==> src/rtl/expr_stream_eval_pkg.sv <==
// Shared types for the streaming expression recognizer/evaluator:
// FSM state encoding, token classes and the ASCII codes of the grammar.
package expr_pkg;

  typedef enum logic [1:0] {
    ST_START = 2'b00,
    ST_NUM   = 2'b01,
    ST_CLOSE = 2'b10,
    ST_ERR   = 2'b11
  } expr_state_t;

  typedef enum logic [2:0] {
    TOK_DIGIT,
    TOK_PLUS,
    TOK_MUL,
    TOK_LP,
    TOK_RP,
    TOK_BAD
  } expr_tok_t;

  localparam logic [7:0] ASCII_0    = 8'h30;
  localparam logic [7:0] ASCII_9    = 8'h39;
  localparam logic [7:0] ASCII_PLUS = 8'h2B;
  localparam logic [7:0] ASCII_MUL  = 8'h2A;
  localparam logic [7:0] ASCII_LP   = 8'h28;
  localparam logic [7:0] ASCII_RP   = 8'h29;

endpackage

==> src/rtl/expr_stream_eval_if.sv <==
// Character stream in, recognizer/evaluator results out.
// Handshake: a character on `in` is consumed at a rising edge only when in_valid=1; there is no backpressure.
interface expr_stream_eval_if #(
  parameter int WIDTH     = 32,
  parameter int MAX_DEPTH = 4
);
  localparam int DW = $clog2(MAX_DEPTH + 1);

  logic [7:0]       in;
  logic             in_valid;
  logic             out;
  logic [1:0]       Status;
  logic [DW-1:0]    depth;
  logic [WIDTH-1:0] value;
  logic             ovf;

  modport master (
    output in, in_valid,
    input  out, Status, depth, value, ovf
  );

  modport slave (
    input  in, in_valid,
    output out, Status, depth, value, ovf
  );
endinterface

==> src/rtl/expr_stream_eval_char_class.sv <==
// Combinational byte classifier: maps one ASCII byte to a token class
// and, for digits, its numeric value.
module expr_char_class
  import expr_pkg::*;
(
  input  logic [7:0] ch,
  output expr_tok_t  tok,
  output logic [3:0] dig
);

  always_comb begin
    tok = TOK_BAD;
    dig = 4'd0;
    if (ch >= ASCII_0 && ch <= ASCII_9) begin
      tok = TOK_DIGIT;
      // '0'..'9' are 0x30..0x39, so the low nibble is the digit value
      dig = ch[3:0];
    end else begin
      case (ch)
        ASCII_PLUS: tok = TOK_PLUS;
        ASCII_MUL:  tok = TOK_MUL;
        ASCII_LP:   tok = TOK_LP;
        ASCII_RP:   tok = TOK_RP;
        default:    tok = TOK_BAD;
      endcase
    end
  end

endmodule

==> src/rtl/expr_stream_eval.sv <==
// Streaming arithmetic-expression recognizer, one character per clock.
// Define EXPR_STREAM_EVAL_EN to also build the evaluation stack (value/ovf).
module expr_stream_eval
  import expr_pkg::*;
#(
  parameter int WIDTH     = 32,
  parameter int MAX_DEPTH = 4
) (
  input  logic              clk,
  input  logic              clr,
  expr_stream_eval_if.slave bus
);

  localparam int              DW   = $clog2(MAX_DEPTH + 1);
  localparam logic [DW-1:0]   DMAX = DW'(MAX_DEPTH);
  localparam logic [DW-1:0]   DONE = DW'(1);

  expr_tok_t     tok;
  logic [3:0]    dig;
  expr_state_t   state, state_nx;
  logic [DW-1:0] depth_q, depth_nx;
  logic          out_q, out_nx;
  logic          accept;

  expr_char_class u_class (
    .ch  (bus.in),
    .tok (tok),
    .dig (dig)
  );

  // Depth only moves on a legal transition, so it freezes on entry to ST_ERR.
  always_comb begin
    state_nx = state;
    depth_nx = depth_q;
    if (bus.in_valid) begin
      case (state)
        ST_START: begin
          case (tok)
            TOK_DIGIT: state_nx = ST_NUM;
            TOK_LP: begin
              if (depth_q == DMAX) state_nx = ST_ERR;
              else begin
                state_nx = ST_START;
                depth_nx = depth_q + DONE;
              end
            end
            default: state_nx = ST_ERR;
          endcase
        end
        ST_NUM, ST_CLOSE: begin
          case (tok)
            TOK_DIGIT: state_nx = (state == ST_NUM) ? ST_NUM : ST_ERR;
            TOK_PLUS, TOK_MUL: state_nx = ST_START;
            TOK_RP: begin
              if (depth_q == '0) state_nx = ST_ERR;
              else begin
                state_nx = ST_CLOSE;
                depth_nx = depth_q - DONE;
              end
            end
            default: state_nx = ST_ERR;
          endcase
        end
        default: state_nx = ST_ERR;
      endcase
    end
    accept = bus.in_valid && (state_nx != ST_ERR);
    out_nx = ((state_nx == ST_NUM) || (state_nx == ST_CLOSE)) && (depth_nx == '0);
  end

  always_ff @(posedge clk or negedge clr) begin
    if (!clr) begin
      state   <= ST_START;
      depth_q <= '0;
      out_q   <= 1'b0;
    end else begin
      state   <= state_nx;
      depth_q <= depth_nx;
      out_q   <= out_nx;
    end
  end

  assign bus.out    = out_q;
  assign bus.Status = state;
  assign bus.depth  = depth_q;

`ifdef EXPR_STREAM_EVAL_EN
  localparam int LV = MAX_DEPTH + 1;
  localparam int XW = 2 * WIDTH + 1;

  logic [WIDTH-1:0] sum_q [LV];
  logic [WIDTH-1:0] prod_q[LV];
  logic [WIDTH-1:0] cur_q [LV];
  logic [WIDTH-1:0] sum_d [LV];
  logic [WIDTH-1:0] prod_d[LV];
  logic [WIDTH-1:0] cur_d [LV];
  logic [XW-1:0]    r_act, r_val;
  logic             act_ovf, val_ovf;
  logic [WIDTH-1:0] value_q;
  logic             ovf_q;

  // Exact a + b*c; anything above bit WIDTH-1 means the wrapped result lost bits.
  function automatic logic [XW-1:0] mac(input logic [WIDTH-1:0] a,
                                        input logic [WIDTH-1:0] b,
                                        input logic [WIDTH-1:0] c);
    mac = XW'(a) + XW'(b) * XW'(c);
  endfunction

  always_comb begin
    for (int i = 0; i < LV; i++) begin
      sum_d[i]  = sum_q[i];
      prod_d[i] = prod_q[i];
      cur_d[i]  = cur_q[i];
    end
    r_act = '0;
    if (accept) begin
      case (tok)
        TOK_DIGIT: begin
          r_act = mac(WIDTH'(dig), cur_q[depth_q], WIDTH'(10));
          cur_d[depth_q] = r_act[WIDTH-1:0];
        end
        TOK_PLUS: begin
          r_act = mac(sum_q[depth_q], prod_q[depth_q], cur_q[depth_q]);
          sum_d[depth_q]  = r_act[WIDTH-1:0];
          prod_d[depth_q] = WIDTH'(1);
          cur_d[depth_q]  = '0;
        end
        TOK_MUL: begin
          r_act = mac('0, prod_q[depth_q], cur_q[depth_q]);
          prod_d[depth_q] = r_act[WIDTH-1:0];
          cur_d[depth_q]  = '0;
        end
        TOK_LP: begin
          sum_d[depth_q + DONE]  = '0;
          prod_d[depth_q + DONE] = WIDTH'(1);
          cur_d[depth_q + DONE]  = '0;
        end
        TOK_RP: begin
          r_act = mac(sum_q[depth_q], prod_q[depth_q], cur_q[depth_q]);
          cur_d[depth_q - DONE] = r_act[WIDTH-1:0];
        end
        default: r_act = '0;
      endcase
    end
    act_ovf = |r_act[XW-1:WIDTH];
    r_val   = mac(sum_d[0], prod_d[0], cur_d[0]);
    val_ovf = |r_val[XW-1:WIDTH];
  end

  always_ff @(posedge clk or negedge clr) begin
    if (!clr) begin
      for (int i = 0; i < LV; i++) begin
        sum_q[i]  <= '0;
        prod_q[i] <= WIDTH'(1);
        cur_q[i]  <= '0;
      end
      value_q <= '0;
      ovf_q   <= 1'b0;
    end else if (accept) begin
      for (int i = 0; i < LV; i++) begin
        sum_q[i]  <= sum_d[i];
        prod_q[i] <= prod_d[i];
        cur_q[i]  <= cur_d[i];
      end
      if (out_nx) value_q <= r_val[WIDTH-1:0];
      ovf_q <= ovf_q | act_ovf | (out_nx & val_ovf);
    end
  end

  assign bus.value = value_q;
  assign bus.ovf   = ovf_q;
`else
  logic unused_dig;
  assign unused_dig = ^dig;
  assign bus.value  = {WIDTH{1'b0}};
  assign bus.ovf    = 1'b0;
`endif

endmodule

==> src/flat_wrapper.sv <==
// flat-port wrapper written by rule: the top's interface ports become plain ports
module expr_stream_eval_flat import expr_pkg::*;
#(
  parameter int WIDTH     = 32,
  parameter int MAX_DEPTH = 4
)
  (clk, clr, bus_in, bus_in_valid, bus_out, bus_Status, bus_depth, bus_value, bus_ovf);
  expr_stream_eval_if #(.WIDTH(WIDTH), .MAX_DEPTH(MAX_DEPTH)) bus_i ();
  input  logic clk;
  input  logic clr;
  input wire logic [$bits(bus_i.in)-1:0] bus_in;
  input wire logic [$bits(bus_i.in_valid)-1:0] bus_in_valid;
  output wire logic [$bits(bus_i.out)-1:0] bus_out;
  output wire logic [$bits(bus_i.Status)-1:0] bus_Status;
  output wire logic [$bits(bus_i.depth)-1:0] bus_depth;
  output wire logic [$bits(bus_i.value)-1:0] bus_value;
  output wire logic [$bits(bus_i.ovf)-1:0] bus_ovf;
  assign bus_i.in = bus_in;
  assign bus_i.in_valid = bus_in_valid;
  assign bus_out = bus_i.out;
  assign bus_Status = bus_i.Status;
  assign bus_depth = bus_i.depth;
  assign bus_value = bus_i.value;
  assign bus_ovf = bus_i.ovf;
  expr_stream_eval #(.WIDTH(WIDTH), .MAX_DEPTH(MAX_DEPTH)) u_core (.clk(clk), .clr(clr), .bus(bus_i));
endmodule
==> config.mk <==
export PLATFORM = ihp-sg13g2
export DESIGN_NAME = expr_stream_eval_flat
export DESIGN_NICKNAME = d
export VERILOG_FILES = /design/src/rtl/expr_stream_eval_pkg.sv /design/src/rtl/expr_stream_eval_if.sv /design/src/rtl/expr_stream_eval_char_class.sv /design/src/rtl/expr_stream_eval.sv /design/src/flat_wrapper.sv
export SDC_FILE = /design/constraint.sdc
export NUM_CORES = 1
export LEC_CHECK = 0
export ABC_CLOCK_PERIOD_IN_PS = 3800
export BUFFER_PORTS_ARGS = -buffer_cell sg13g2_buf_2
export CORE_AREA = 20 20 83 86
export DETAILED_ROUTE_END_ITERATION = 8
export DIE_AREA = 0 0 103 106
export SETUP_SLACK_MARGIN = 0.05
export SLEW_MARGIN = 20
export SYNTH_ARGS = -nofsm -noshare
export SYNTH_HDL_FRONTEND = slang
export SYNTH_SLANG_ARGS = --single-unit
==> constraint.sdc <==
create_clock -name clk -period 3.8 [get_ports clk]
set_clock_uncertainty 0.15 [all_clocks]
set_input_delay 0.19 -clock clk [delete_from_list [all_inputs] [get_ports clk]]
set_output_delay 0.19 -clock clk [all_outputs]
set_load 0.01 [all_outputs]
# After elaboration in Yosys (flattened, before gate mapping)
# Index checks and enable logic that the tools add are counted.
[totals]
register_bits = 6
latch_bits = 0
ram_bits = 0
romBits = 0
out_inout_bits = 39
wordCells = 44
n_memories = 0
[op_classes]
add_sub_neg = 2
multipliers = 0
n_div = 0
order_cmp = 2
n_eq_ne = 13
shifts = 0
muxes = 15
bitwise_logic = 0
n_reduce_logical = 9
[ops]
columns = ["operator", "n"]
rows = [
  ["equality test 8 x 6 -> 1 bit (second input constant)", 4],
  ["two-way mux 3 bit", 6],
  ["case mux 3 bit (4 select lines)", 1],
  ["logical NOT 3 bit", 3],
  ["greater-or-equal comparator 8 x 6 -> 1 bit (second input constant)", 1],
  ["<= comparator 8 x 6 -> 1 bit (second input constant)", 1],
  ["case mux 2 bit (2 select lines)", 2],
  ["equality test 3 x 2 -> 1 bit (second input constant)", 2],
  ["equality test 3 bit (second input constant)", 2],
  ["two-way mux 2 bit", 3],
  ["case mux 2 bit (3 select lines)", 1],
  ["case mux 3 bit (2 select lines)", 1],
  ["equality test 2 x 1 -> 1 bit (second input constant)", 2],
  ["equality test 2 bit (second input constant)", 2],
  ["OR reduction 2 bit", 2],
  ["adder 3 x 1 -> 3 bit (second input constant)", 1],
  ["equality test 3 x 1 -> 1 bit (second input constant)", 1],
  ["subtractor 3 x 1 -> 3 bit (second input constant)", 1],
  ["logical AND 1 bit", 2],
  ["logical NOT 2 bit", 1],
  ["logical OR 1 bit", 1],
  ["two-way mux 1 bit", 1],
]

# Logic depth before layout (Yosys ltp)
# Gate-level depths: netlist of the first run.
[depth]
ltp_word = 11
mapped_depth = 7

# Cells and area by module
# A second synthesis of the first run with hierarchy kept.
[hier_totals]
cells_unflattened = 119
hier_area_um2 = 1322.6
[modules_own_cells]
columns = ["module", "instances", "cells_each", "area_each_um2", "seq_area_each_um2"]
rows = [
  ["expr_stream_eval", 1, 96, 1112.2, 293.9],
  ["expr_char_class", 1, 23, 210.4, 0.0],
]

# Worst setup path before layout of the first run
# No wires, ideal clock.
[synth_path]
kind = "input port to flip-flop"
startpoint = "input port bus_in[4]"
endpoint = "register u_core.out_q, in the netlist u_core.bus.out"
setup_ns = 0.135
arrival_ns = 1.032
required_time_ns = 3.515
setup_slack_ns = 2.483
path_stages = 7
path_cell_list = "or3_1 -> or3_1 -> buf_4 -> nor3_2 -> mux2_1 -> nand4_1 -> nor4_2"
[synth_lines]
columns = ["item", "line_no", "source"]
rows = [
  ["start: declaration", "flat_wrapper.sv:11", "input wire logic [$bits(bus_i.in)-1:0] bus_in;"],
  ["greater-or-equal comparator 8 x 6 -> 1 bit (tied with other cells)", "expr_stream_eval_char_class.sv:14", "if (ch >= ASCII_0 && ch <= ASCII_9) begin"],
  ["logical AND 1 bit / case mux 3 bit (4 select lines) (equally long branches)", "expr_stream_eval_char_class.sv:14, expr_stream_eval_char_class.sv:19", ""],
  ["two-way mux 3 bit *", "expr_stream_eval_char_class.sv:14", ""],
  ["equality test 3 bit / equality test 3 x 2 -> 1 bit (equally long branches)", "expr_stream_eval.sv:51, expr_stream_eval.sv:38", ""],
  ["two-way mux 3 bit, on equally long branches", "expr_stream_eval.sv:51, expr_stream_eval.sv:38", ""],
  ["case mux 3 bit (2 select lines) *", "expr_stream_eval.sv:36", "case (state)"],
  ["two-way mux 3 bit *", "expr_stream_eval.sv:35", "if (bus.in_valid) begin"],
  ["net u_core.depth_nx[1]", "expr_stream_eval.sv:21", "logic [DW-1:0] depth_q, depth_nx;"],
  ["logical NOT 3 bit *", "expr_stream_eval.sv:68", "out_nx = ((state_nx == ST_NUM) || (state_nx == ST_CLOSE)) && (depth_nx == '0);"],
  ["logical AND 1 bit *", "expr_stream_eval.sv:68", ""],
  ["net u_core.out_nx", "expr_stream_eval.sv:22", "logic out_q, out_nx;"],
  ["end signal: assignment", "expr_stream_eval.sv:79", "out_q <= out_nx;"],
  ["end: declaration", "expr_stream_eval.sv:22", ""],
]
# Mark *: on every way through the listed nets, which the timed path passes. The rest lies on a longest branch.

# Worst setup path after layout of the first run
[layout_path]
startpoint = "register u_core.state[1], in the netlist u_core.bus.Status[1]"
endpoint = "register u_core.out_q, in the netlist u_core.bus.out"
[layout_between]
elab_chain_len = 8
[layout_rtl]
columns = ["item", "line_no", "source"]
rows = [
  ["start: declaration", "expr_stream_eval.sv:20", "expr_state_t state, state_nx;"],
  ["start signal: assignment", "expr_stream_eval.sv:77", "state <= state_nx;"],
  ["equality test 2 x 1 -> 1 bit", "expr_stream_eval.sv:36, expr_stream_eval.sv:52", ""],
  ["two-way mux 2 bit", "expr_stream_eval.sv:52", "TOK_DIGIT: state_nx = (state == ST_NUM) ? ST_NUM : ST_ERR;"],
  ["case mux 2 bit (3 select lines)", "expr_stream_eval.sv:51", "case (tok)"],
  ["case mux 2 bit (2 select lines)", "expr_stream_eval.sv:36", ""],
  ["two-way mux 2 bit", "expr_stream_eval.sv:35", ""],
  ["equality test 2 x 1 -> 1 bit / equality test 2 bit (equally long branches)", "expr_stream_eval.sv:68", ""],
  ["logical OR 1 bit", "expr_stream_eval.sv:68", ""],
  ["logical AND 1 bit *", "expr_stream_eval.sv:68", ""],
  ["net u_core.out_nx", "expr_stream_eval.sv:22", ""],
]
# Marks and branches as above.

==> summary.md, run 1 <==
| Metric | Value |
|---|---|
| Drt wl/cell | `between 20 and 25 um` |
| Routed wl Metal3 | `1670 um` |
| Worst reg2reg path endpoint | `u_core.bus.out$_DFF_PN0_` |
| Worst EP arrival | `1.29 ns` |
| Setup bufs post-CTS | `0` |
| Max layer used | `Metal5` |
| Mapped Cells | `123` |
| Pre-CTS setup slack | `between 2 and 2.5 ns` |
| Worst min path class | `primary input to async pin` |
| Antenna Nets Post-Route | `0` |
| H-tree levels | `1` |
| Final Util | `0.402` |
| Placed Area | `approximately 0.0015 mm2` |
| P_int | `0.000100 W` |
| Area grow syn2layout | `11.5%` |
| Slew at the pin closest to its max-slew limit | `approximately 0.27 ns` |
| Element type at the critical path end | `flip-flop` |
| Port Buffers | `16` |
| CTS tree | `done` |
| Hpwl dp | `a little over 3000 um` |
| I/O pin cnt | `50` |
| Max cap viols | `0` |
| Clk buf depth | `2` |
| Critical path origin | `u_core.bus.Status[1]$_DFF_PN0_` |
| Synthesis Warnings | `1` |
| Yosys top cell by area | `dfrbpq_1` |
| Psw | `0.0000291 W` |
| Pin count of the biggest net entering global routing | `9` |
| Core area | `about 0.0038 mm2` |
| Design area | `0.00152 mm2` |
| Die Ht | `106 um` |
| DRT Pass-1 Iters | `4` |
| Clock transition at path regs | `0.04 ns` |
| CTS root buf | `buf_2` |
| Width of the die | `103 um` |
| Post-Route WL | `3390 um` |
| Vias per cell | `around 5.5` |
| Worst slew margin | `0.892` |
| Iteration-0 DRC Markers | `96` |
| RSZ-0062 raised after global routing | `false` |
| Critical path depth | `7` |
| Share of layout cells above drive strength 1 | `0.148` |
| Clock power frac | `0.218` |
| DR vias | `788` |
| FF-to-FF path depth | `7` |
| Antenna diodes | `0` |
| Crit path max fanout | `6` |
| Avg Inst Size Synth | `~11 um2` |
| Layout Nets | `roughly 160` |
| Max-fanout violation count | `0` |
| Buf+Inv Stages, Crit Path | `2` |
| Setup TNS | `0 ns` |
| Combinational Power Share | `0.169` |
| Initial core utilization | `0.361` |
| Number of global-route vias before repair | `approximately 800` |
| Setup ws final | `2.37 ns` |
| Fill cells | `250` |
| Final hold violations | `0` |
| Fmax | `0.700 GHz` |
| Crit-path max cell delay | `0.23 ns` |
| Critical Path Start Type | `flip-flop` |
| RD Place Congestion | `0.557` |
| Flop pwr share | `0.613` |
| CTS Buf Count | `3` |
| Synthesized cell area | `0.00136 mm2` |
| Final total power | `0.000129 W` |
| Seq/Total Area, Yosys | `0.216` |
| Std cell rows | `16` |
| Final worst path period need | `1.43 ns` |
| DRC | `0` |
| Initial antenna violation count | `0` |
| Yosys reg bits | `6` |
| First-pass GRT wire length | `5390 um` |
| CP Class | `flip-flop to flip-flop` |
| Synth top area share | `0.216` |
| Status | `completed` |
| Metal4 wire len | `45 um` |
| Total Die Area | `~0.011 mm2` |
| N_taps | `0` |
| Main synth FF type | `dfrbpq_1` |
| PostCTS Resize Cnt | `0` |
| Top post-synthesis cells by area | `dfrbpq_1 (22%), buf_1 (18%), o21ai_1 (6.0%)` |
| Post-synth top cells | `buf_1 (33), nor2_1 (9), o21ai_1 (9), nand2_1 (7)` |
| Worst path cell trace | `buf_1 -> inv_1 -> nand3_1 -> or4_1 -> o21ai_1 -> mux2_1 -> nor4_2` |
| Sw frac | `0.225` |
| CP required | `between 3 and 4 ns` |
| Hold_buf cts | `0` |
| Fin crit share | `0.376` |
| Metal2 wire length | `1670 um` |
| Top-count cell post-synth | `buf_1` |
| Reg2reg start | `u_core.bus.Status[1]$_DFF_PN0_` |
| Max-slew violation count | `0` |
| Worst vdd ir | `about 570 uV` |
| Power Density | `85.2 mW/mm2` |
| Remaining global-route overflow | `0` |
| Crit path to | `u_core.bus.out$_DFF_PN0_` |
| Family with the most delay on the worst path | `simple AND/OR/NAND/NOR gates` |
| Leak | `around 140 nW` |
| Clock Latency Late Sink | `0.14 ns` |
| CTS sink count | `6` |
| R2R setup slack | `2.37 ns` |
| Total GRT Usage | `0.0454` |
| Yosys cell types | `27` |
| Finish-stage setup viols | `0` |
| Highest-delay cell along the critical path | `or4_1` |
-- kinds of logic (layout without fill, tap and decap cells) --
logic type | Yosys count | after routing | synth area share
other cells | 1 | 33 | 0.00533
simple gates | 53 | 53 | 0.385
buf+inv | 42 | 29 | 0.228
compound gates | 18 | 18 | 0.126
flops | 6 | 6 | 0.216
mux | 3 | 3 | 0.0400
-- per-layer routing --
layer,up-vias,GRT usage
Metal5,-,0
Metal4,2,0
Metal1,406,-
Metal3,22,0.0760
Metal2,358,0.110
-- final cells by class --
type	count	area [um2]	share of cell area
clock buffers	3	27.2	0.0179
tie cells	33	240	0.158
flip-flops and latches	6	294	0.194
multi-input cells	74	751	0.495
repair buffers	20	174	0.115
inverters	6	32.7	0.0215
-- registers in the layout (all words and copies together), names as in the netlist --
signal / count
u_core.bus.depth: 3
u_core.bus.Status: 2
u_core.bus.out: 1
-- power groups by stage --
stage	Clock [W]	Combinational, W	Sequential, W
floorplan	0	0.0000192	0.0000803
global placement	0	0.0000193	0.0000802
detailed placement	0	0.0000198	0.0000802
CTS	0.0000290	0.0000198	0.0000794
global route	0.0000315	0.0000253	0.0000793
finish	0.0000282	0.0000218	0.0000794
-- worst min path at each step --
stage | start | to | slack [ns]
after global routing | clr | u_core.bus.depth[1]$_DFF_PN0_ | 0.12
after CTS | clr | u_core.bus.out$_DFF_PN0_ | 0.12
after global placement | clr | u_core.bus.depth[1]$_DFF_PN0_ | 0.26
final | clr | u_core.bus.depth[1]$_DFF_PN0_ | 0.12
after floorplan | clr | u_core.bus.Status[0]$_DFF_PN0_ | 0.14
after detailed placement | clr | u_core.bus.depth[1]$_DFF_PN0_ | 0.27
-- metrics by stage --
stage / hold WS, ns / instances
floorplan: 0.137 / 155
global placement: 0.264 / 139
detailed placement: 0.272 / 139
CTS: 0.124 / 142
global route: 0.122 / 142
finish: 0.125 / 142
-- cells in the final DEF, fill, tap and decap left out, types with 2 or more instances in the layout --
cell type | Yosys | layout
or2_1 | 3 | 3
nor4_1 | 4 | 4
inv_1 | 6 | 6
nor3_1 | 3 | 3
mux2_1 | 3 | 3
nand2b_1 | 4 | 4
nor2_1 | 9 | 9
a21oi_1 | 5 | 5
nand3_1 | 5 | 5
nand4_1 | 6 | 6
or4_1 | 2 | 2
or3_1 | 3 | 3
buf_2 | 1 | 19
tielo | 1 | 33
buf_1 | 33 | 4
nand2_1 | 7 | 7
o21ai_1 | 9 | 9
dfrbpq_1 | 6 | 6
nand3b_1 | 2 | 2
a22oi_1 | 3 | 3
(Power assumes the default switching activity.)
==> run 2: changes to the inputs <==
--- a/config.mk
+++ b/config.mk
@@ -5,7 +5,8 @@
 export SDC_FILE = /design/constraint.sdc
 export NUM_CORES = 1
 export LEC_CHECK = 0
-export ABC_CLOCK_PERIOD_IN_PS = 3800
+export ABC_AREA = 1
+export ABC_CLOCK_PERIOD_IN_PS = 1340
 export BUFFER_PORTS_ARGS = -buffer_cell sg13g2_buf_2
 export CORE_AREA = 20 20 83 86
 export DETAILED_ROUTE_END_ITERATION = 8
==> constraint.sdc (replaced) <==
create_clock -name clk -period 1.34 [get_ports clk]
set_clock_uncertainty 0.15 [all_clocks]
set_input_delay 0.067 -clock clk [delete_from_list [all_inputs] [get_ports clk]]
set_output_delay 0.067 -clock clk [all_outputs]
set_load 0.01 [all_outputs]
==> summary.md, run 2 <==
| Metric | Value |
|---|---|
| Fin crit share | `0.960` |
| Fmax | `0.777 GHz` |
| Routed wl Metal3 | `1380 um` |
| Metal4 wire len | `about 80 um` |
| CP required | `approximately 1.2 ns` |
| Dpl cells | `143` |
| Clock transition at path regs | `0.04 ns` |
| Worst min path class | `primary input to flip-flop` |
| Synthesized cell area | `0.00122 mm2` |
| Leak | `around 140 nW` |
| Max layer used | `Metal4` |
| Hpwl dp | `2680 um` |
| Area of the multi-input gates | `637 um2` |
| Die Ht | `about 110 um` |
| Max-fanout violation count | `0` |
| Final worst path period need | `1.29 ns` |
| Top-count cell post-synth | `buf_1` |
| Mapped Cells | `120` |
| CTS Buf Count | `3` |
| Synthesis Warnings | `1` |
| Max cap viols | `0` |
| Largest register FFs | `3` |
| Total Die Area | `0.0109 mm2` |
| Reg area | `294 um2` |
| Element type at the critical path end | `flip-flop` |
| Metal2 wire length | `roughly 1900 um` |
| Top post-synthesis cells by area | `dfrbpq_1 (24%), buf_1 (20%), nand2_1 (16%)` |
| Initial core utilization | `0.323` |
| Yosys reg bits | `6` |
| Pin count of the biggest net entering global routing | `9` |
| Remaining global-route overflow | `0` |
| Synth top area share | `0.241` |
| CTS root buf | `buf_2` |
| RSZ-0062 raised after global routing | `true` |
| RD Place Congestion | `0.557` |
| Post-Route WL | `around 3400 um` |
| Seq/Total Area, Yosys | `0.241` |
| Commonest non-fill, non-tap cells in the layout | `tielo (33), nand2_1 (25), buf_2 (18), buf_1 (17), inv_1 (11)` |
| Drt wl/cell | `21.6 um` |
| N_taps | `0` |
| Final hold slack | `0.0524 ns` |
| Fill cells | `262` |
| H-tree levels | `1` |
| Port Buffers | `16` |
| Antenna Nets Post-Route | `0` |
| CTS sink count | `6` |
| Clock Latency Late Sink | `~0.14 ns` |
| Highest-delay cell along the critical path | `nor3_2` |
| CTS tree | `done` |
| Share of layout cells above drive strength 1 | `0.237` |
| Total GRT Usage | `0.0389` |
| Clk buf depth | `2` |
| Finish-stage setup viols | `0` |
| Worst slew margin | `0.928` |
| Worst EP arrival | `roughly 1.2 ns` |
| Post-synth top cells | `buf_1 (33), nand2_1 (27), inv_1 (11), nor2_1 (7), dfrbpq_1 (6)` |
| Layout Nets | `169` |
| Yosys cell types | `22` |
| Crit path max fanout | `6` |
| Main synth FF type | `dfrbpq_1` |
| Reg2reg start | `u_core.bus.Status[0]$_DFF_PN0_` |
| Final Util | `0.415` |
| Yosys top cell by area | `dfrbpq_1` |
| Most common cell after layout, fill and taps aside | `tielo` |
| Placed Area | `0.00142 mm2` |
| Status | `completed` |
| Area grow syn2layout | `28.6%` |
| Initial antenna violation count | `0` |
| Critical Path Start Type | `primary input` |
| Antenna diodes | `0` |
| Critical path origin | `bus_in[7]` |
| Non-Filler Instances | `156` |
| Final total power | `0.000697 W` |
| Power Density | `around 440 mW/mm2` |
| Crit-path max cell delay | `between 0.2 and 0.25 ns` |
| Slew at the pin closest to its max-slew limit | `0.179 ns` |
| Final hold violations | `0` |
| Number of global-route vias before repair | `between 600 and 700` |
| Worst vdd ir | `1890 uV` |
| Std cell rows | `16` |
| Avg Inst Size Synth | `a little over 10 um2` |
| First-pass GRT wire length | `4540 um` |
| Max-slew violation count | `0` |
| Iteration-0 DRC Markers | `36` |
| Design area | `0.00157 mm2` |
| CP Class | `primary input to flip-flop` |
| Hold_sp | `bus_in_valid` |
| Worst path cell trace | `buf_8 -> nor2_2 -> nand3_1 -> nor3_2 -> buf_1 -> a21oi_2 -> nand2_2 -> nand2_2 -> o21ai_1 -> xnor2_1 -> nor2_2` |
| Core area | `0.00377 mm2` |
| DRT Pass-1 Iters | `4` |
| Width of the die | `103 um` |
| I/O pin cnt | `50` |
| DRC | `0` |
| DR vias | `just over 700` |
| Vias per cell | `4.55` |
## run 2: layout make-up
class / instances / share of cell area
Inverter: 12 / 0.0451
Tie cell: 33 / 0.153
Clock buffer: 3 / 0.0174
Sequential cell: 6 / 0.188
Timing Repair Buffer: 34 / 0.191
Multi-Input combinational cell: 68 / 0.406
## run 2: path summary, 6_finish.rpt
check / end / slack [ns] / cells after the start
setup / recovery: u_core.bus.out$_DFF_PN0_ / 0.05 / 11
hold / removal: u_core.bus.Status[1]$_DFF_PN0_ / 0.05 / 3
setup reg to reg: u_core.bus.out$_DFF_PN0_ / 0.06 / 11
hold reg to reg: u_core.bus.depth[2]$_DFF_PN0_ / 0.32 / 4
max in group asynchronous: u_core.bus.depth[1]$_DFF_PN0_ / 0.65 / 2
min in group asynchronous: u_core.bus.out$_DFF_PN0_ / 0.37 / 2
## run 2: layer usage
layer,vias up,GRT usage
Metal3,19,0.0589
Metal5,-,0
Metal2,307,0.103
Metal4,0,0
Metal1,384,-
## run 2: report_power, final
group	total, W	internal [W]	switching, W
clock network	0.0000796	0.0000438	0.0000357
logic	0.000285	0.000112	0.000173
registers	0.000333	0.000303	0.0000303
## run 2: cells by family after synthesis
family                    synth area share
AOI/OAI and AO/OA                   0.0908
xor gates and xnor gates            0.0357
buffers and inverters                0.254
DFF                                  0.241
other                              0.00595
and+or+nand+nor                      0.372
## run 2: metrics by stage
step / setup slack (ns) / TNS (ns)
4_1_cts: 0.0519 / 0
3_5_place_dp: -0.0901 / -0.0901
2_1_floorplan: 0.156 / 0
5_1_grt: -0.0364 / -0.0364
6_report: 0.0534 / 0
3_3_place_gp: -0.0831 / -0.0831
## run 2: critical path, delay by kind of cell
| kind | cells | cell delay (ns) |
|---|---|---|
| buffers and inverters | 2 | 0.18 |
| AO/OA/AOI/OAI | 2 | 0.23 |
| AND/OR/NAND/NOR | 6 | 0.55 |
| XOR/XNOR | 1 | 0.14 |
## run 2: repair_timing
| item | 4_1_cts | 5_1_grt |
|---|---|---|
| endpoints found under the hold margin | 0 | 6 |
| setup buffers | 0 | 9 |
| hold buffers | 0 | 1 |
| gates resized for setup | 1 | 7 |
| setup endpoints to repair | 1 | 2 |
| pin swaps | 0 | 12 |
